===== config.mk =====
export PLATFORM = ihp-sg13g2
export DESIGN_NAME = dllp_acknak_rx
export DESIGN_NICKNAME = d
export VERILOG_FILES = /design/src/rtl/dllp_acknak_rx.sv
export SDC_FILE = /design/constraint.sdc
export NUM_CORES = 1
export LEC_CHECK = 0
export BUFFER_PORTS_ARGS = -buffer_cell sg13g2_buf_2
export CORE_UTILIZATION = 45
export DETAILED_ROUTE_END_ITERATION = 10
export MAX_ROUTING_LAYER = Metal4
export PLACE_DENSITY = 0.65
export SKIP_CTS_REPAIR_TIMING = 1
export SYNTH_ARGS = -nofsm -noshare
export SYNTH_HDL_FRONTEND = slang
export SYNTH_SLANG_ARGS = --single-unit

===== constraint.sdc =====
create_clock -name clk -period 2.3 [get_ports clk]
set_input_delay 0.345 -clock clk [delete_from_list [all_inputs] [get_ports clk]]
set_output_delay 0.345 -clock clk [all_outputs]
set_load 0.02 [all_outputs]

===== src/rtl/dllp_acknak_rx.sv =====
// dllp_acknak_rx: assembles 3-word Ack/Nak DLLPs, checks CRC-16, filters
// stale/duplicate sequence numbers and hands results to the replay buffer,
// holding one result pending while the replay buffer is busy.
// Optional statistics counters are enabled by defining DLLP_ACKNAK_STATS_EN.
module dllp_acknak_rx #(
  parameter logic [7:0] ACK_TYPE = 8'h00,
  parameter logic [7:0] NAK_TYPE = 8'h10
) (
  input  logic        clk,
  input  logic        reset_n,
  input  logic        dllp_valid,
  input  logic        dllp_sof,
  input  logic [15:0] dllp_data,
  input  logic [11:0] next_tx_seq,
  input  logic        busy_n,
  output logic [1:0]  ack_nack,
  output logic [11:0] seq,
  output logic        crc_err
`ifdef DLLP_ACKNAK_STATS_EN
  ,
  output logic [15:0] stat_crc_err,
  output logic [15:0] stat_drop,
  output logic [15:0] stat_ovwr
`endif
);

  typedef enum logic [1:0] {S_IDLE, S_W1, S_W2} state_t;

  state_t      r_state, w_state_next;
  logic [7:0]  r_type;
  logic [11:0] r_seq_rx;
  logic [15:0] r_crc;
  logic [11:0] r_acked;
  logic        r_pend;
  logic        r_pend_nak;
  logic [11:0] r_pend_seq;
  logic [1:0]  r_an;
  logic [11:0] r_seq;
  logic        r_crc_err;

  // One 16-bit MSB-first step of the CRC, polynomial 0x100B.
  function automatic logic [15:0] f_crc_step(input logic [15:0] c, input logic [15:0] d);
    logic [15:0] v;
    v = c;
    for (int i = 15; i >= 0; i--) begin
      if (v[15] ^ d[i]) v = {v[14:0], 1'b0} ^ 16'h100B;
      else              v = {v[14:0], 1'b0};
    end
    return v;
  endfunction

  logic [15:0] w_crc_step;
  logic        w_w2;
  logic        w_crc_ok;
  logic        w_is_ack;
  logic        w_is_nak;
  logic [11:0] w_d_ack;
  logic [11:0] w_d_out;
  logic        w_accept;
  logic        w_new;
  logic        w_ovwr;

  // A new frame restarts the CRC from all-ones; otherwise continue the running value.
  assign w_crc_step = f_crc_step(dllp_sof ? 16'hFFFF : r_crc, dllp_data);
  assign w_w2       = dllp_valid & ~dllp_sof & (r_state == S_W2);
  assign w_crc_ok   = (dllp_data == ~r_crc);
  assign w_is_ack   = (r_type == ACK_TYPE);
  assign w_is_nak   = (r_type == NAK_TYPE);
  // Modular distance of the received seq and of the newest outstanding seq from the last acked one.
  assign w_d_ack    = r_seq_rx - r_acked;
  assign w_d_out    = next_tx_seq - 12'd1 - r_acked;
  assign w_accept   = (w_d_ack <= w_d_out) & (w_is_nak | (w_d_ack != 12'd0));
  assign w_new      = w_w2 & w_crc_ok & (w_is_ack | w_is_nak) & w_accept;
  assign w_ovwr     = w_new & ~busy_n & r_pend;

  // Frame-word state register.
  always_ff @(posedge clk) begin
    if (!reset_n) r_state <= S_IDLE;
    else          r_state <= w_state_next;
  end

  // Next-state: sof always restarts at W1; gaps hold; stray words in IDLE are ignored.
  always_comb begin
    w_state_next = r_state;
    if (dllp_valid && dllp_sof) begin
      w_state_next = S_W1;
    end else if (dllp_valid) begin
      case (r_state)
        S_W1:    w_state_next = S_W2;
        S_W2:    w_state_next = S_IDLE;
        default: w_state_next = S_IDLE;
      endcase
    end
  end

  // Frame capture, CRC accumulation, sequence tracking and result issue/pending.
  always_ff @(posedge clk) begin
    if (!reset_n) begin
      r_type     <= 8'h00;
      r_seq_rx   <= 12'h000;
      r_crc      <= 16'hFFFF;
      r_acked    <= 12'hFFF;
      r_pend     <= 1'b0;
      r_pend_nak <= 1'b0;
      r_pend_seq <= 12'h000;
      r_an       <= 2'b00;
      r_seq      <= 12'h000;
      r_crc_err  <= 1'b0;
    end else begin
      r_an      <= 2'b00;
      r_crc_err <= 1'b0;
      if (dllp_valid && dllp_sof) begin
        r_type <= dllp_data[15:8];
        r_crc  <= w_crc_step;
      end else if (dllp_valid && r_state == S_W1) begin
        r_seq_rx <= dllp_data[11:0];
        r_crc    <= w_crc_step;
      end
      if (w_w2 && !w_crc_ok) r_crc_err <= 1'b1;
      if (w_new) begin
        r_acked <= r_seq_rx;
        if (busy_n) begin
          // New result takes the output even if a pending one drains this cycle.
          r_an   <= w_is_nak ? 2'b10 : 2'b01;
          r_seq  <= r_seq_rx;
          r_pend <= 1'b0;
        end else begin
          r_pend     <= 1'b1;
          r_pend_seq <= r_seq_rx;
          // A pending Nak is sticky against later Acks.
          r_pend_nak <= w_is_nak | (r_pend & r_pend_nak);
        end
      end else if (r_pend && busy_n) begin
        r_an   <= r_pend_nak ? 2'b10 : 2'b01;
        r_seq  <= r_pend_seq;
        r_pend <= 1'b0;
      end
    end
  end

  assign ack_nack = r_an;
  assign seq      = r_seq;
  assign crc_err  = r_crc_err;

`ifdef DLLP_ACKNAK_STATS_EN
  logic [15:0] r_stat_crc;
  logic [15:0] r_stat_drop;
  logic [15:0] r_stat_ovwr;
  logic        w_drop;

  assign w_drop = w_w2 & w_crc_ok & ~w_new;

  // Saturating event counters.
  always_ff @(posedge clk) begin
    if (!reset_n) begin
      r_stat_crc  <= 16'h0000;
      r_stat_drop <= 16'h0000;
      r_stat_ovwr <= 16'h0000;
    end else begin
      if (w_w2 && !w_crc_ok && r_stat_crc  != 16'hFFFF) r_stat_crc  <= r_stat_crc + 16'd1;
      if (w_drop            && r_stat_drop != 16'hFFFF) r_stat_drop <= r_stat_drop + 16'd1;
      if (w_ovwr            && r_stat_ovwr != 16'hFFFF) r_stat_ovwr <= r_stat_ovwr + 16'd1;
    end
  end

  assign stat_crc_err = r_stat_crc;
  assign stat_drop    = r_stat_drop;
  assign stat_ovwr    = r_stat_ovwr;
`else
  logic w_unused_ovwr;
  assign w_unused_ovwr = w_ovwr;
`endif

endmodule


==> results.py, run 1 <==
metrics = {
    "detailed_routing": {
        "dr.pass1.iters": 4,
        "wl_per_cell_um": 20.5,
        "vias": 6037,
        "drc": 0,
        "ant_nets": 0,
        "vias_per_cell": 5.44,
        "wirelength_mm": 22.8,
        "drt-initial-drc-count": 339,
    },
    "placed_design": {
        "place.port_buffers": 47,
        "hpwlAfterDp_mm": 18.1,
        "dp.cells": 1065,
        "place.gp.congestion": 0.621,
        "pre_cts_ws_ns": -0.458,
    },
    "critical_path": {
        "r2r_setup_slack_ns": -0.31,
        "start_kind": "register",
        "path_cells": "buf_1 > nor2b_1 > a221oi_1 > buf_2 > or4_1 > a22oi_1 > o21ai_1 > buf_2 > or3_1 > o21ai_1 > nor4_2 > nor4_2 > a221oi_1 > or4_2 > a21o_2 > buf_8 > mux2_1 > a22oi_1",
        "critPathMaxStageDelay_ns": 0.25,
        "cpMaxStageDelayCell": "or4_1",
        "timing.rr.end": "seq[6]",
        "cp.required_ns": 2.47,
        "end_kind": "register",
        "path_max_fanout": 8,
        "critPathKind": "reg2reg",
        "cp_top_family": "simple AND/OR/NAND/NOR gates",
        "arrival_ns": 2.78,
        "worstReg2RegStart": "r_acked[1]",
        "crit_buf_inv": 4,
        "rr_worst_depth": 18,
    },
    "layout": {
        "fillers": 1519,
        "n_antenna_cell": 0,
        "finalNonFillerCells": 1110,
        "area_delta_synth_final_pct": 24.3,
        "multi_input_area_um2": 7030,
        "post-route-util_pct": 56.8,
        "fin_nets": 1131,
        "final-seq-area_um2": 3880,
        "drive_above_1_share_pct": 11.8,
    },
    "job": {
        "cap_violations": 0,
    },
    "timing": {
        "fin_skew_ns": 0.00444,
        "worst_pin_slew_ns": 0.398,
        "hold_violations": 0,
        "drv_fanout": 1,
        "setup-violations-final": 40,
        "min_period_ns": 2.61,
        "drv_slew": 0,
        "max_clock_freq_mhz": 382,
        "maxSlewHeadroom_pct": 84.1,
        "rsz0062_at_grt": "yes",
        "tns_ns": -11.63,
        "timing.final.ws_setup_ns": -0.315,
        "period_share_pct": 114,
    },
    "synth": {
        "yosys.cell_types.count": 40,
        "ys_warn_count": 1,
        "yosysSeqAreaShare_pct": 33.3,
        "synth_comb_area_leader": "simple AND/OR/NAND/NOR gates",
        "netlist.area_leader.share_pct": 33.3,
        "yosys-top-cells-count": "nor2_1 (86), xnor2_1 (81), dfrbpq_1 (79), nand2_1 (79), a21oi_1 (53)",
        "yosysMostFrequentCell": "nor2_1",
        "synth_ff_type": "dfrbpq_1",
        "muxShareOfSynthArea_pct": 5.46,
        "synth_xor_area_share_pct": 14.6,
        "ys_seq_elements": 79,
        "synth_compound_area_share_pct": 11.9,
        "yosys.area_share.simple_pct": 27.6,
        "syn_avg_cell_area_um2": 14.2,
        "synth_area_um2": 11600,
        "synth_top_area_cell": "dfrbpq_1",
        "synth.area.top_cells": "dfrbpq_1 (33%), xnor2_1 (10%), mux2_1 (5.5%)",
        "synthCells": 820,
    },
    "floorplanning": {
        "start_util_pct": 45.7,
        "fp.dieArea_um2": 38300,
        "tap-cell-count": 0,
        "core_um2": 25500,
        "fp.dieH_um": 196,
        "die_width_um": 196,
        "io_pins": 48,
        "std_cell_rows": 42,
    },
    "clock_tree": {
        "clkTransAtPathRegs_ns": 0.03,
        "cts_tree": "built",
        "root_buffer": "buf_8",
        "numCtsBuffers": 17,
        "clkSinkCount": 79,
        "clock_path_buffers": 2,
        "clk_latency_ns": 0.30,
        "cts_htree_levels": 4,
    },
    "pwr": {
        "max-vdd-ir-drop_v": 0.00925,
        "p_per_area_nw_per_um2": 299,
        "total_power_mw": 4.32,
        "p_leak_nw": 748,
    },
    "status": {
        "violations": "max-fanout violations, negative setup slack",
        "status": "finished, violations left",
    },
    "global_routing": {
        "antenna_found_initial": 0,
        "track_usage_pct": 11.1,
        "grt_max_degree": 17,
        "overflow": 0,
        "grt_pass1_vias": 6041,
        "grt_pass1_wl_mm": 36.6,
    },
    "worst_hold_path": {
        "min_from": "dllp_data[3]",
        "min_path_type": "in2reg",
        "min_path_cells": 3,
        "min_to": "r_seq_rx[3]",
    },
}
worst register-to-register path: stages (launching register included):
cell and delay, ns:
dfrbpq_2 0.22, buf_1 0.08, nor2b_1 0.05, a221oi_1 0.04, buf_2 0.10, or4_1 0.25, a22oi_1 0.10, o21ai_1 0.13
buf_2 0.14, or3_1 0.17, o21ai_1 0.20, nor4_2 0.07, nor4_2 0.14, a221oi_1 0.06, or4_2 0.23, a21o_2 0.19
buf_8 0.11, mux2_1 0.13, a22oi_1 0.08
kinds of logic after synthesis:
logic type,after synthesis
other cells,1
simple gates,364
compound gates,135
mux,35
xor+xnor,117
flops,79
buf+inv,89
flip-flops by register name, indices dropped and copies added (netlist names):
| signal | flops |
|---|---|
| r_crc | 16 |
| r_acked | 12 |
| r_pend_seq | 12 |
| r_seq_rx | 12 |
| seq | 12 |
| r_type | 8 |
| ack_nack | 2 |
| r_state | 2 |
| crc_err | 1 |
| r_pend | 1 |
| r_pend_nak | 1 |
layout by cell type (no fill, tap or decap), types with 4 or more instances in the layout:
cell      synthesis  layout
a21o_1            8       8
a21oi_1          53      50
a21oi_2           4       7
a221oi_1         13      13
a22oi_1          17      17
and2_1           26      26
buf_1            40     183
buf_16            2      16
buf_2             9      66
buf_8             5       6
dfrbpq_1         79      76
inv_1            25      26
mux2_1           35      35
nand2_1          79      78
nand2b_1         35      35
nand2b_2          4       4
nand3_1          20      20
nand3b_1          4       4
nand4_1          15      15
nor2_1           86      80
nor2_2            3       9
nor2b_1          31      30
nor2b_2           5       6
nor3_1           14      13
nor4_1           14      10
nor4_2            1       5
o21ai_1          39      39
or2_1             9       9
or4_1             8       8
tiehi             1      79
xnor2_1          81      81
xor2_1           36      36
per-layer routing:
metal,GRT usage [%],routed length (um)
Metal2,21.0,12500
Metal3,11.9,9480
Metal4,0.116,741
Metal5,-,0
metrics by stage:
| stage | hold slack [ns] | cell area (um2) |
|---|---|---|
| global route | 0.241 | 14500 |
| finish | 0.254 | 14500 |
| global placement | 0.284 | 13400 |
| detailed placement | 0.287 | 13400 |
| floorplan | 0.276 | 12300 |
| CTS | 0.239 | 14200 |
final cells by class:
class                           count  share of cell area, %
Tie cell                           79                   3.96
Clock inverter                      1                 0.0376
Multi-Input combinational cell    651                   48.6
Timing Repair Buffer              244                   13.8
Inverter                           26                  0.991
Clock buffer                       30                   5.83
Sequential cell                    79                   26.8
power by group:
| part | internal [mW] | switching [mW] |
|---|---|---|
| Combinational | 0.379 | 0.428 |
| Clock | 1.10 | 0.468 |
| Sequential | 1.89 | 0.0515 |
worst max path at each step:
stage,start,endpoint,slack [ns],cells past startpoint
after floorplan,next_tx_seq[1],ack_nack[1],-0.15,18
after global placement,next_tx_seq[1],r_pend,-0.43,19
after detailed placement,next_tx_seq[1],seq[1],-0.46,18
after CTS,r_acked[1],r_acked[4],-0.37,18
after global routing,r_acked[1],r_acked[4],-0.53,21
final,r_acked[1],seq[6],-0.31,18
Note: power is estimated with default switching activity, not from simulation.
==> run 2, diff against run 1 <==
Settings changed: ABC_AREA set to 1, BUFFER_PORTS_ARGS -buffer_cell sg13g2_buf_2 to -buffer_cell sg13g2_buf_1, PLACE_DENSITY 0.65 to 0.66.
==> results.py, run 2 <==
metrics = {
    "timing": {
        "timing.final.ws_setup_ns": 0.0911,
        "rsz0062_at_grt": "yes",
        "max_clock_freq_mhz": 453,
        "drv_fanout": 1,
        "hold_violations": 0,
        "setup-violations-final": 0,
        "drv_slew": 0,
        "worst_pin_slew_ns": 0.347,
        "maxSlewHeadroom_pct": 86.2,
        "tns_ns": 0,
        "fin_skew_ns": 0.00666,
        "hold_ws_ns": 0.289,
        "min_period_ns": 2.21,
        "period_share_pct": 96.0,
    },
    "layout": {
        "fin_nets": 964,
        "largest_register": "r_crc",
        "drive_above_1_share_pct": 15.4,
        "finalNonFillerCells": 930,
        "largest_register_ffs": 16,
        "final-seq-area_um2": 3880,
        "multi_input_area_um2": 5470,
        "final_cell_mix": "buf_1 (111), nand2_1 (85), inv_1 (81)",
        "area_delta_synth_final_pct": 21.7,
        "final_common_cell": "buf_1",
        "n_antenna_cell": 0,
        "fillers": 1294,
    },
    "detailed_routing": {
        "drt-initial-drc-count": 195,
        "highest_layer": "Metal4",
        "dr.pass1.iters": 4,
        "drc": 0,
        "wl_metal3_mm": 7.90,
        "wl_per_cell_um": 20.3,
        "wirelength_mm": 18.9,
        "ant_nets": 0,
        "wl_metal4_um": 487,
        "vias": 4918,
        "vias_per_cell": 5.29,
        "routedLengthmetal2_mm": 10.5,
    },
    "critical_path": {
        "critPathKind": "reg2reg",
        "start_kind": "register",
        "path_common_cell": "nand2_2",
        "path_max_fanout": 8,
        "critPathMaxStageDelay_ns": 0.20,
        "end_kind": "register",
        "arrival_ns": 2.39,
        "r2r_setup_slack_ns": 0.09,
        "crit_buf_inv": 5,
        "cpMaxStageDelayCell": "dfrbpq_2",
        "cp_top_family": "simple AND/OR/NAND/NOR gates",
        "cp.required_ns": 2.48,
    },
    "synth": {
        "yosys-top-cells-count": "nand2_1 (87), inv_1 (80), dfrbpq_1 (79)",
        "synth_ff_type": "dfrbpq_1",
        "synth_top_area_cell": "dfrbpq_1",
        "synth_area_um2": 10100,
        "ys_seq_elements": 79,
        "yosysMostFrequentCell": "nand2_1",
        "ys_warn_count": 1,
        "syn_avg_cell_area_um2": 13.7,
        "yosys.cell_types.count": 29,
        "synthCells": 738,
        "netlist.area_leader.share_pct": 38.2,
        "synth.area.top_cells": "dfrbpq_1 (38%), xnor2_1 (9.2%), a21oi_1 (6.3%)",
        "yosysSeqAreaShare_pct": 38.2,
    },
    "clock_tree": {
        "cts_tree": "built",
        "root_buffer": "buf_8",
        "clk_latency_ns": 0.29,
        "clkSinkCount": 79,
        "clkTransAtPathRegs_ns": 0.03,
        "clock_path_buffers": 2,
        "numCtsBuffers": 17,
        "cts_htree_levels": 4,
    },
    "job": {
        "cap_violations": 0,
    },
    "placed_design": {
        "place.port_buffers": 47,
        "pre_cts_ws_ns": -0.106,
        "place.gp.congestion": 0.620,
        "hpwlAfterDp_mm": 15.2,
        "dp.cells": 891,
    },
    "status": {
        "status": "finished, violations left",
        "violations": "max-fanout violations",
    },
    "floorplanning": {
        "die_width_um": 185,
        "fp.dieArea_um2": 34300,
        "start_util_pct": 45.9,
        "std_cell_rows": 39,
        "fp.dieH_um": 185,
        "core_um2": 22100,
        "io_pins": 48,
        "tap-cell-count": 0,
    },
    "pwr": {
        "max-vdd-ir-drop_v": 0.00621,
        "p_per_area_nw_per_um2": 337,
        "p_leak_nw": 671,
    },
    "global_routing": {
        "grt_max_degree": 17,
        "antenna_found_initial": 0,
        "grt_pass1_wl_mm": 30.0,
        "track_usage_pct": 10.5,
        "grt_pass1_vias": 4995,
        "overflow": 0,
    },
    "worst_hold_path": {
        "min_path_type": "in2reg",
    },
}
[run 2: layout make-up]
cell class,instances,share of cell area (%)
multi-input combinational,540,44.3
clock inverter,1,0.0441
inverter,84,3.88
sequential,79,31.4
tie,79,4.64
timing repair buffer,130,9.69
clock buffer,17,6.07
[run 2: final timing paths]
| check | from | endpoint | depth (start not counted) |
|---|---|---|---|
| worst min register to register | r_type[5] | r_type[5] | 2 |
| worst max register to register | r_acked[1] | seq[3] | 26 |
| worst min-delay path | dllp_data[11] | r_type[3] | 3 |
| worst max-delay path | r_acked[1] | seq[3] | 26 |
[run 2: per-layer routing]
| metal | track usage [%] | vias up |
|---|---|---|
| Metal3 | 11.8 | 91 |
| Metal2 | 19.3 | 2092 |
| Metal1 | - | 2735 |
| Metal4 | 0 | 0 |
| Metal5 | - | - |
[run 2: cells by family after synthesis]
group | after synthesis | synth area share [%]
buffers and inverters | 118 | 8.84
XOR/XNOR | 94 | 13.5
AND/OR/NAND/NOR | 301 | 26.4
AO/OA/AOI/OAI | 145 | 13.1
flip-flops | 79 | 38.2
other | 1 | 0.0715
[run 2: through the flow]
step	util (%)	total power, mW	cell area (um2)
final	55.9	4.15	12300
after global routing	55.9	4.32	12300
after CTS	54.2	4.17	12000
after detailed placement	50.8	2.67	11200
after global placement	50.8	2.67	11200
after floorplan	-	2.50	10700
[run 2: worst min-delay path, cell delays in order]
cell and delay, ns:
buf_1 0.10, inv_1 0.05, a21oi_1 0.06
[run 2: power by group]
part,switching [mW],total [mW],internal [mW]
combinational,0.421,0.733,0.312
clock,0.446,1.49,1.04
sequential,0.0370,1.94,1.90
total,0.903,4.15,3.25
==> run 3, diff against run 2 <==
Settings changed: GPL_TIMING_DRIVEN set to 0.
==> results.py, run 3 (synthesis gave the netlist of run 2 again) <==
metrics = {
    "global_routing": {
        "grt_max_degree": 17,
        "grt_pass1_wl_mm": 32.0,
        "track_usage_pct": 11.4,
        "antenna_found_initial": 0,
        "grt_pass1_vias": 5114,
        "overflow": 0,
    },
    "clock_tree": {
        "cts_tree": "built",
        "cts_htree_levels": 4,
        "clock_path_buffers": 2,
        "numCtsBuffers": 17,
        "clk_latency_ns": 0.30,
        "clkTransAtPathRegs_ns": 0.03,
        "clkSinkCount": 79,
        "root_buffer": "buf_8",
    },
    "detailed_routing": {
        "routedLengthmetal2_mm": 11.8,
        "drt-initial-drc-count": 279,
        "drc": 0,
        "wl_per_cell_um": 22.7,
        "wl_metal3_mm": 8.94,
        "wirelength_mm": 21.3,
        "dr.pass1.iters": 4,
        "vias": 5100,
        "wl_metal4_um": 555,
        "vias_per_cell": 5.43,
        "ant_nets": 0,
    },
    "pwr": {
        "p_per_area_nw_per_um2": 326,
        "total_power_mw": 4.16,
        "max-vdd-ir-drop_v": 0.00486,
        "p_leak_nw": 664,
    },
    "layout": {
        "area_delta_synth_final_pct": 26.0,
        "fillers": 1217,
        "final_cell_mix": "buf_1 (108), inv_1 (81), tiehi (79)",
        "fin_nets": 973,
        "final_common_cell": "buf_1",
        "n_antenna_cell": 0,
        "largest_register": "r_crc",
        "largest_register_ffs": 16,
        "drive_above_1_share_pct": 17.3,
    },
    "timing": {
        "min_period_ns": 2.44,
        "max_clock_freq_mhz": 409,
        "hold_violations": 0,
        "rsz0062_at_grt": "yes",
        "period_share_pct": 106,
        "drv_fanout": 1,
        "maxSlewHeadroom_pct": 85.3,
        "fin_skew_ns": 0.0108,
        "timing.final.ws_setup_ns": -0.143,
        "setup-violations-final": 36,
        "worst_pin_slew_ns": 0.369,
        "drv_slew": 0,
    },
    "critical_path": {
        "end_kind": "register",
        "critPathKind": "reg2reg",
        "path_max_fanout": 7,
        "arrival_ns": 2.62,
        "cp.required_ns": 2.47,
        "start_kind": "register",
    },
    "floorplanning": {
        "fp.dieArea_um2": 34300,
        "fp.dieH_um": 185,
        "tap-cell-count": 0,
        "start_util_pct": 45.9,
        "die_width_um": 185,
        "core_um2": 22100,
        "std_cell_rows": 39,
        "io_pins": 48,
    },
    "placed_design": {
        "place.gp.congestion": 0.619,
        "hpwlAfterDp_mm": 16.7,
        "place.port_buffers": 45,
        "pre_cts_ws_ns": -0.683,
    },
    "job": {
        "cap_violations": 0,
    },
    "status": {
        "violations": "max-fanout violations, negative setup slack",
        "status": "finished, violations left",
    },
    "worst_hold_path": {
        "min_path_type": "in2reg",
    },
}
-- run 3: worst paths after layout --
check	from	endpoint	slack, ns	cells past startpoint
setup / recovery	r_seq_rx[1]	seq[10]	-0.14	27
hold / removal	dllp_valid	crc_err	0.27	3
setup reg to reg	r_seq_rx[1]	seq[10]	-0.14	27
hold reg to reg	r_type[7]	r_type[7]	0.30	2
-- run 3: layer usage --
metal	vias up	GRT usage [%]	part of all wire, %
Metal2	2237	21.2	55
Metal5	-	-	0
Metal1	2751	-	-
Metal4	0	0	2.6
Metal3	112	12.7	42
-- run 3: worst max-delay path: stages (launching register included) --
cell,delay [ns]
dfrbpq_1,0.18
buf_8,0.09
nor2_2,0.03
o21ai_1,0.13
nand2_2,0.07
nand2_2,0.04
nand2_2,0.05
nand3_1,0.05
nand3_1,0.12
nand3_1,0.09
nand3_1,0.11
nand2_2,0.05
nand3_1,0.11
nand2_2,0.06
nand2_2,0.05
nand2_2,0.03
nand2_2,0.07
nand2_2,0.04
nand2_2,0.05
nor2_2,0.13
nand2_2,0.09
buf_8,0.10
buf_16,0.08
buf_16,0.07
buf_16,0.07
o21ai_1,0.22
nor2_2,0.09
nor2_2,0.05
-- run 3: cell type report --
type	instances	area (um2)	area share [%]
sequential	79	3880	30.3
clock inverter	1	5.44	0.0426
tie	79	573	4.48
timing repair buffer	105	1120	8.74
buffer	34	470	3.68
multi-input combinational	540	5510	43.1
inverter	84	486	3.80
clock buffer	17	749	5.86
-- run 3: report_power, final --
| part | internal, mW | switching (mW) | total [mW] |
|---|---|---|---|
| combinational | 0.305 | 0.426 | 0.731 |
| clock | 1.04 | 0.455 | 1.50 |
| sequential | 1.90 | 0.0384 | 1.94 |
| total | 3.24 | 0.919 | 4.16 |
-- run 3: through the flow --
stage	cells	hold WS [ns]	cell area, um2	util (%)	TNS, ns
2_1_floorplan	816	0.266	10700	-	0
3_3_place_gp	861	0.278	11000	50.0	-3.45
3_5_place_dp	888	0.282	11200	50.9	-17.42
4_1_cts	906	0.265	12000	54.3	-11.29
5_1_grt	939	0.266	12800	57.9	-7.70
6_report	939	0.273	12800	57.9	-2.17
